## src/rtl/intctl.sv

```systemverilog
// ---------------------------------------------------------------------------
// intctl - four-source edge-triggered interrupt controller
//
// Memory-mapped register window (selected externally) holding a pending
// latch per source, a mask register, a priority-resolved CAUSE register and
// a write-1-to-clear ACK register.  A three-state FSM (IDLE/REQ/SERVICE)
// raises a registered interrupt request towards the CPU, drops it when the
// CPU reads CAUSE, and holds off further requests until the in-service
// source has been acknowledged.
//
// Ports
//   clk      in   1   system clock, rising edge
//   rst_n    in   1   asynchronous active-low reset
//   sel      in   1   register window select
//   addr     in   4   byte offset inside the window ([1:0] ignored)
//   we       in   1   write strobe (qualified by sel)
//   re       in   1   read strobe (qualified by sel), CAUSE side effect only
//   wdata    in  32   write data
//   rdata    out 32   combinational read data of the addressed register
//   irq_src  in   4   synchronous level interrupt sources
//   intrq    out  1   registered interrupt request
//
// Register map (addr[3:2])
//   0 PEND  RO  [3:0] pending
//   1 MASK  RW  [3:0] mask
//   2 CAUSE RO  [31] valid, [1:0] id of lowest pending&mask source
//   3 ACK   WO  write 1 to clear the pending bit
// ---------------------------------------------------------------------------
module intctl #(
  parameter int NSRC = 4
) (
  input  logic             clk,
  input  logic             rst_n,
  input  logic             sel,
  input  logic [3:0]       addr,
  input  logic             we,
  input  logic             re,
  input  logic [31:0]      wdata,
  output logic [31:0]      rdata,
  input  logic [NSRC-1:0]  irq_src,
  output logic             intrq
);

  typedef enum logic [1:0] {
    ST_IDLE    = 2'd0,
    ST_REQ     = 2'd1,
    ST_SERVICE = 2'd2
  } state_t;

  localparam logic [1:0] REG_PEND  = 2'd0;
  localparam logic [1:0] REG_MASK  = 2'd1;
  localparam logic [1:0] REG_CAUSE = 2'd2;
  localparam logic [1:0] REG_ACK   = 2'd3;

  // Lowest-index set bit wins; result is {valid, id}.
  function automatic logic [2:0] pick_winner(input logic [NSRC-1:0] req);
    logic [2:0] res;
    res = 3'b000;
    for (int i = NSRC - 1; i >= 0; i--) begin
      if (req[i]) begin
        res = {1'b1, i[1:0]};
      end else begin
        res = res;
      end
    end
    return res;
  endfunction

  // State
  logic [NSRC-1:0] pending_r;
  logic [NSRC-1:0] mask_r;
  logic [NSRC-1:0] prev_r;
  logic            armed_r;
  state_t          state_r;
  logic [1:0]      insvc_r;
  logic            intrq_r;

  // Combinational helpers
  logic            mask_wr_s;
  logic            ack_wr_s;
  logic            cause_rd_s;
  logic [NSRC-1:0] set_s;
  logic [NSRC-1:0] clr_s;
  logic [NSRC-1:0] pending_next_s;
  logic [NSRC-1:0] active_vec_s;
  logic            active_s;
  logic [2:0]      winner_s;
  logic            win_valid_s;
  logic [1:0]      win_id_s;
  state_t          state_next_s;
  logic            intrq_next_s;
  logic            unused_s;

  assign mask_wr_s    = sel & we & (addr[3:2] == REG_MASK);
  assign ack_wr_s     = sel & we & (addr[3:2] == REG_ACK);
  assign cause_rd_s   = sel & re & (addr[3:2] == REG_CAUSE);
  assign active_vec_s = pending_r & mask_r;
  assign active_s     = |active_vec_s;
  assign winner_s     = pick_winner(active_vec_s);
  assign win_valid_s  = winner_s[2];
  assign win_id_s     = winner_s[1:0];
  assign intrq        = intrq_r;
  assign unused_s     = ^{addr[1:0], wdata[31:NSRC]};

  // Pending update: rising-edge set beats ACK clear on the same bit.
  // armed_r stays low for the first edge after reset so that a source
  // already high at reset release is not taken as a new edge.
  always_comb begin
    set_s          = '0;
    clr_s          = '0;
    pending_next_s = pending_r;
    if (armed_r) begin
      set_s = irq_src & ~prev_r;
    end else begin
      set_s = '0;
    end
    if (ack_wr_s) begin
      clr_s = wdata[NSRC-1:0];
    end else begin
      clr_s = '0;
    end
    pending_next_s = (pending_r & ~clr_s) | set_s;
  end

  // Source edge detector, pending latch and mask register.
  always_ff @(posedge clk or negedge rst_n) begin
    if (!rst_n) begin
      prev_r    <= '0;
      armed_r   <= 1'b0;
      pending_r <= '0;
      mask_r    <= '0;
    end else begin
      prev_r    <= irq_src;
      armed_r   <= 1'b1;
      pending_r <= pending_next_s;
      if (mask_wr_s) begin
        mask_r <= wdata[NSRC-1:0];
      end else begin
        mask_r <= mask_r;
      end
    end
  end

  // FSM state register; captures the winner id on entry to SERVICE.
  always_ff @(posedge clk or negedge rst_n) begin
    if (!rst_n) begin
      state_r <= ST_IDLE;
      insvc_r <= 2'd0;
    end else begin
      state_r <= state_next_s;
      if ((state_r == ST_REQ) && (state_next_s == ST_SERVICE)) begin
        insvc_r <= win_id_s;
      end else begin
        insvc_r <= insvc_r;
      end
    end
  end

  // FSM next-state logic.
  always_comb begin
    state_next_s = state_r;
    case (state_r)
      ST_IDLE: begin
        if (active_s) begin
          state_next_s = ST_REQ;
        end else begin
          state_next_s = ST_IDLE;
        end
      end
      ST_REQ: begin
        // Losing every request (mask or ACK) wins over a coincident read.
        if (!active_s) begin
          state_next_s = ST_IDLE;
        end else if (cause_rd_s) begin
          state_next_s = ST_SERVICE;
        end else begin
          state_next_s = ST_REQ;
        end
      end
      ST_SERVICE: begin
        if (!pending_r[insvc_r]) begin
          state_next_s = ST_IDLE;
        end else begin
          state_next_s = ST_SERVICE;
        end
      end
      default: begin
        state_next_s = ST_IDLE;
      end
    endcase
  end

  // FSM output logic: request is high exactly while the FSM sits in REQ.
  always_comb begin
    intrq_next_s = 1'b0;
    if (state_next_s == ST_REQ) begin
      intrq_next_s = 1'b1;
    end else begin
      intrq_next_s = 1'b0;
    end
  end

  // Registered interrupt request output.
  always_ff @(posedge clk or negedge rst_n) begin
    if (!rst_n) begin
      intrq_r <= 1'b0;
    end else begin
      intrq_r <= intrq_next_s;
    end
  end

  // Read data mux; unused bits and the ACK address read as zero.
  always_comb begin
    rdata = 32'd0;
    case (addr[3:2])
      REG_PEND:  rdata = {{(32-NSRC){1'b0}}, pending_r};
      REG_MASK:  rdata = {{(32-NSRC){1'b0}}, mask_r};
      REG_CAUSE: rdata = {win_valid_s, 29'd0, win_id_s};
      REG_ACK:   rdata = 32'd0;
      default:   rdata = 32'd0;
    endcase
  end

endmodule

```

## config.mk

```make
export PLATFORM = ihp-sg13g2
export DESIGN_NAME = intctl
export DESIGN_NICKNAME = d
export VERILOG_FILES = /design/src/rtl/intctl.sv
export SDC_FILE = /design/constraint.sdc
export NUM_CORES = 1
export LEC_CHECK = 0
export BUFFER_PORTS_ARGS = -buffer_cell sg13g2_buf_1
export CAP_MARGIN = 20
export CORE_MARGIN = 20
export CORE_UTILIZATION = 37
export DETAILED_ROUTE_END_ITERATION = 7
export GPL_TIMING_DRIVEN = 0
export HOLD_SLACK_MARGIN = 0.1
export PLACE_DENSITY = 0.76
export SETUP_SLACK_MARGIN = 0.05
export SYNTH_ARGS = -nofsm -noshare
export SYNTH_HDL_FRONTEND = slang
export SYNTH_SLANG_ARGS = --single-unit
```

## constraint.sdc

```tcl
create_clock -name clk -period 0.8 [get_ports clk]
set_input_delay 0.04 -clock clk [delete_from_list [all_inputs] [get_ports clk]]
set_output_delay 0.04 -clock clk [all_outputs]
set_load 0.005 [all_outputs]
```

---- Yosys cells after proc, flatten, opt, wreduce, memory -nomap -nowiden ----
Index checks and enable logic that the tools add are counted.
operators by class
  mux-type cells .......................... 15
  reductions and logical operators ........ 4
  magnitude comparators ................... 1
  equal/unequal tests ..................... 7
  bitwise operators ....................... 11
operator list
  operator                                                                       count
  32-bit one-hot mux with 4 select lines                                         1
  4-bit AND                                                                      3
  3-bit 2-to-1 mux                                                               4
  2-bit == test (second input constant)                                          4
  4-bit 2-to-1 mux                                                               2
  4-bit NOT                                                                      2
  2-bit by 1-bit == test with 1-bit output (second input constant)               3
  2-bit 2-to-1 mux                                                               3
  2-bit one-hot mux with 3 select lines                                          1
  1-bit AND                                                                      5
  2-bit logical NOT                                                              2
  4-bit OR                                                                       1
  4-bit OR reduction                                                             1
  2-bit by 3-bit less-than comparator with 1-bit output (second input constant)  1
  1-bit 2-to-1 mux                                                               3
  1-bit binary-select mux with 2-bit select                                      1
  1-bit logical AND                                                              1
storage, ports and cells
  output and inout port bits .............. 33
  register bits after elaboration ......... 18
  logic and storage cells ................. 45

---- Longest topological paths before layout ----
  depth after elaboration ................. 7
  mapped depth ............................ 4
  mapped depth without buffers ............ 4

---- Worst setup path after synthesis ----
OpenSTA, ideal clock, no wires.
  path type ............................... register -> register
  start ................................... register pending_r[3]
  end ..................................... register insvc_r[1]
  path slack .............................. 0.054 ns
  clock period less this slack ............ 0.746 ns
  arrival ................................. 0.628 ns
  stages on the path, launching flop included .. 5
  path buffers ............................ 0
  required time ........................... 0.682 ns
  cell sequence ........................... dfrbpq_1 -> a22oi_1 -> a21oi_1 -> nand2b_2 -> mux2_1
on the way
  longest elaborated chain between the ends .. 6
RTL lines
  what                                                                          RTL line  source
  start: declaration                                                            70        logic [NSRC-1:0] pending_r;
  start signal: assignment                                                      135       pending_r <= pending_next_s;
  1-bit binary-select mux with 2-bit select or 4-bit AND (tied branches)        181, 97
  1-bit 2-to-1 mux (not written as such) or 4-bit OR reduction (tied branches)  181, 98
  2-bit 2-to-1 mux, or another cell as far along                                181       if (!pending_r[insvc_r]) begin
  2-bit one-hot mux with 3 select lines                                         162       case (state_r)
  2-bit == test                                                                 151       if ((state_r == ST_REQ) && (state_next_s == ST_SERVICE)) begin
  1-bit logical AND                                                             151
  end signal: assignment                                                        152       insvc_r <= win_id_s;
  end signal: assignment                                                        154       insvc_r <= insvc_r;
  end: declaration                                                              75        logic [1:0] insvc_r;
Parallel ways exist; a longest one is shown, timed or not. The select of a mux whose other input is x is not followed.
A chain may end at the register's enable or synchronous reset.

---- Worst setup path after layout ----
  start ................................... register pending_r[3]
  end ..................................... output rdata[0]
on the way
  longest elaborated chain between the ends .. 6
RTL lines
  what                                    RTL line  source
  4-bit AND                               97        assign active_vec_s = pending_r & mask_r;
  3-bit 2-to-1 mux (4 in series)          60        if (req[i]) begin
  32-bit one-hot mux with 4 select lines  215       case (addr[3:2])
  end: declaration                        39        output logic [31:0] rdata,
Every way passes these cells. The select of a mux whose other input is x is not followed.

==> results.toml <==
[floorplan]
placement_rows = 17
chipHeight_um = 107.2
tapCellCount = 0
initial_utilization = 0.3898
die_x_um = 107.2
die_area_um2 = 11490
total_i_o_pin_count = 78
floorplan.core_area_um2 = 4287

[sta]
timing.fmax_mhz = 1040
tightestPinTransition_ps = 228.2
rsz0062_at_grt = "yes"
finalCritPeriodShare = 1.202
timing.final.hold_violations = 0
max_slew_margin = 0.9090
timing.clock.skew_ps = 3.135
drv_fanout = 0
fin_crit_ps = 961.3
final_critical_path_setup_slack_ps = -161.3
setup_violations = 7
final_max_slew_viol_count = 0

[critical_path]
critPathArrivalTime_ps = 920
critical-path-top-delay-family = "simple AND/OR/NAND/NOR gates"
crit_path_end_kind = "output pin"
worst_ep_required_time_ps = 760
worstSetupStartpointType = "flip-flop"
critical_path_peak_fanout = 5
timing.critical_path.buf_inv = 1
reg2reg_slack_ps = -100
path_class = "flip-flop to output pin"
crit_path_cell_trace = "and2_1 > a22oi_1 > nor4_1 > or3_1 > buf_2"
slowest_stage = "dfrbpq_2"
critical_path.max_stage_delay_ps = 220

[power_and_ir_drop]
switching_power_uw = 485.2
comb_power_share = 0.228
power_density_nw_per_um2 = 926.0
switching_fraction_of_total_power = 0.2168
internal_power_of_the_cells_mw = 1.753
power.static_leakage_nw = 128.6
power_frac_clock = 0.147
power.share.sequential = 0.625
power.ir.vdd_worst_v = 0.006635

[global_routing]
global_route_wire_length_before_repair_um = 5889
grt.overflow.total = 0
grt.total_usage = 0.04935
number_of_global_route_vias_before_repair = 928
antenna_found_initial = 0
grt_max_degree = 9

[clock_network]
clockBufferDepth = 2
worst_skew_pair.late_latency_ps = 180
numClockSinks = 17
clock_tree.htree_level_count = 2
cts_tree = "built"
clock_input_transition_at_the_sequential_cells_of_the_worst_setup_and_hold_paths_ps = 50
number_of_buffers_inserted_during_clock_tree_synthesis = 5
cts_root_buffer = "buf_2"

[synthesis]
synth_top_cell_by_area = "dfrbpq_1"
synth-warning-count = 1
netlist_instances = 106
post_synth_design_cell_area_um2 = 1671
post_synth_main_area_contributors = "dfrbpq_1, buf_1, mux2_1"
ys_seq_elements = 17
synth.yosys.seq_area_share = 0.4984
synth.lib_cells_used.distinct = 23
synth_top_cell_area_share = 0.4984
synth_area_per_cell_um2 = 15.76

[cells_and_area]
area_growth_syn_to_layout_pct = 44.63
fillers = 248
leading_cell_type_in_the_layout_fill_and_taps_excluded = "buf_1"
area_of_combinational_cells_with_multiple_inputs_um2 = 620.5
storage_element_area_um2 = 847.3
most_used_cells_in_the_layout_excluding_fill_and_tap_cells = "buf_1, tielo, buf_2, nand2_1"
final_core_utilization = 0.5637
instances_no_fill = 188
final_nets = 232
antenna_cells = 0
drive_gt1_frac = 0.1596

[hold_path]
hold_class = "input pin to flip-flop"

[placement]
hpwlAfterDp_um = 2922
portBuffers = 20
routabilityCongestion = 0.4938
placed_cells_incl_taps = 155

[route]
antenna_violating_nets_post_route = 0
wire_per_inst_um = 20.85
drtIter0Drc = 81
vias = 848
drcViolationCount = 0
vias_per_cell = 4.511
route.final.wire_length_um = 3920
drt_pass1_iterations = 4

[run_status]
violations = "setup timing"
run_status = "complete, but fails checks"

[job]
number_of_violations_of_the_max_capacitance_limit = 0
## cell type report
| cell class | instances | area share |
|---|---|---|
| clock inverters | 3 | 0.006757 |
| plain buffers | 29 | 0.08709 |
| flip-flops and latches | 17 | 0.3506 |
| inverters | 5 | 0.01126 |
| multi-input cells | 53 | 0.2568 |
| clock buffers | 5 | 0.01877 |
| repair buffers | 48 | 0.1847 |
| tie cells | 28 | 0.08408 |
## metrics by stage
stage	setup TNS, ps	setup WS [ps]	hold WS (ps)	total power [mW]	cell area (um^2)
after global placement	-206.5	-78.69	136.6	1.742	2005
after global routing	-1180	-258.7	105.7	2.368	2417
after detailed placement	-474.4	-124.0	139.5	1.757	2027
after floorplan	0	54.27	72.23	1.639	1860
after CTS	-579.4	-149.9	104.2	2.213	2375
final	-701.2	-161.3	116.5	2.238	2417
## kinds of logic (layout without fill, tap and decap cells)
group / count (synthesis) / in the layout / synth area share
buffers and inverters: 34 / 90 / 0.1422
AOI/OAI and AO/OA: 17 / 17 / 0.09766
other: 2 / 28 / 0.008687
DFF: 17 / 17 / 0.4984
muxes: 7 / 7 / 0.08795
and+or+nand+nor: 29 / 29 / 0.1650
## flip-flops by register name, summed over array words and instances (netlist names)
| name | count |
|---|---|
| pending_r | 4 |
| state_r | 2 |
| prev_r | 4 |
| armed_r | 1 |
| insvc_r | 2 |
| mask_r | 4 |
## power groups by stage
stage	sequential [mW]	clock [mW]	combinational (mW)
after floorplan	1.38	0	0.256
after global placement	1.41	0	0.337
after detailed placement	1.41	0	0.349
after CTS	1.39	0.343	0.475
after global routing	1.41	0.394	0.567
final	1.40	0.328	0.511
## Yosys cell counts, drive strengths merged
cell type and number:
a21o 1, a21oi 5, a22oi 3, and2 3, and4 1, buf 29, dfrbpq 17, inv 5
mux2 6, mux4 1, nand2 11, nand2b 4, nand3 1, nand3b 2, nand4 2, nor2b 2
nor4 2, o21ai 8, or3 1, tiehi 1, tielo 1
## timing repair
action                                  in CTS  in global routing
setup buffers                               15                  1
hold buffers                                 9                  0
cloned                                       0                  0
gates resized for setup                     14                  9
pin swaps                                    7                  3
endpoints found under the setup margin       6                  9
endpoints found under the hold margin       14                  0
## worst paths after layout
kind | startpoint | endpoint | depth (start not counted)
hold / removal | re | state_r[0] | 3
min in group asynchronous | rst_n | mask_r[0] | 2
max in group asynchronous | rst_n | pending_r[3] | 3
hold reg to reg | prev_r[2] | pending_r[2] | 1
setup reg to reg | mask_r[3] | insvc_r[1] | 5
setup / recovery | pending_r[3] | rdata[0] | 5
## routing by layer
metal / routed length [um] / global-route usage / part of all wire / vias to the layer above
Metal2: 2237 / 0.1310 / 0.57 / 334
Metal1: - / - / - / 477
Metal3: 1510 / 0.07252 / 0.39 / 35
Metal4: 170 / 0.001741 / 0.043 / 2
Metal5: 1 / 0 / 0.00026 / -
## worst reg2reg max path, stage delays in order, from the launching register on
cell      delay, ps
dfrbpq_2        200
buf_2            80
a22oi_1         170
a21oi_2         120
nand2b_2         60
mux2_1          160
Power figures use the tool's default switching activity.
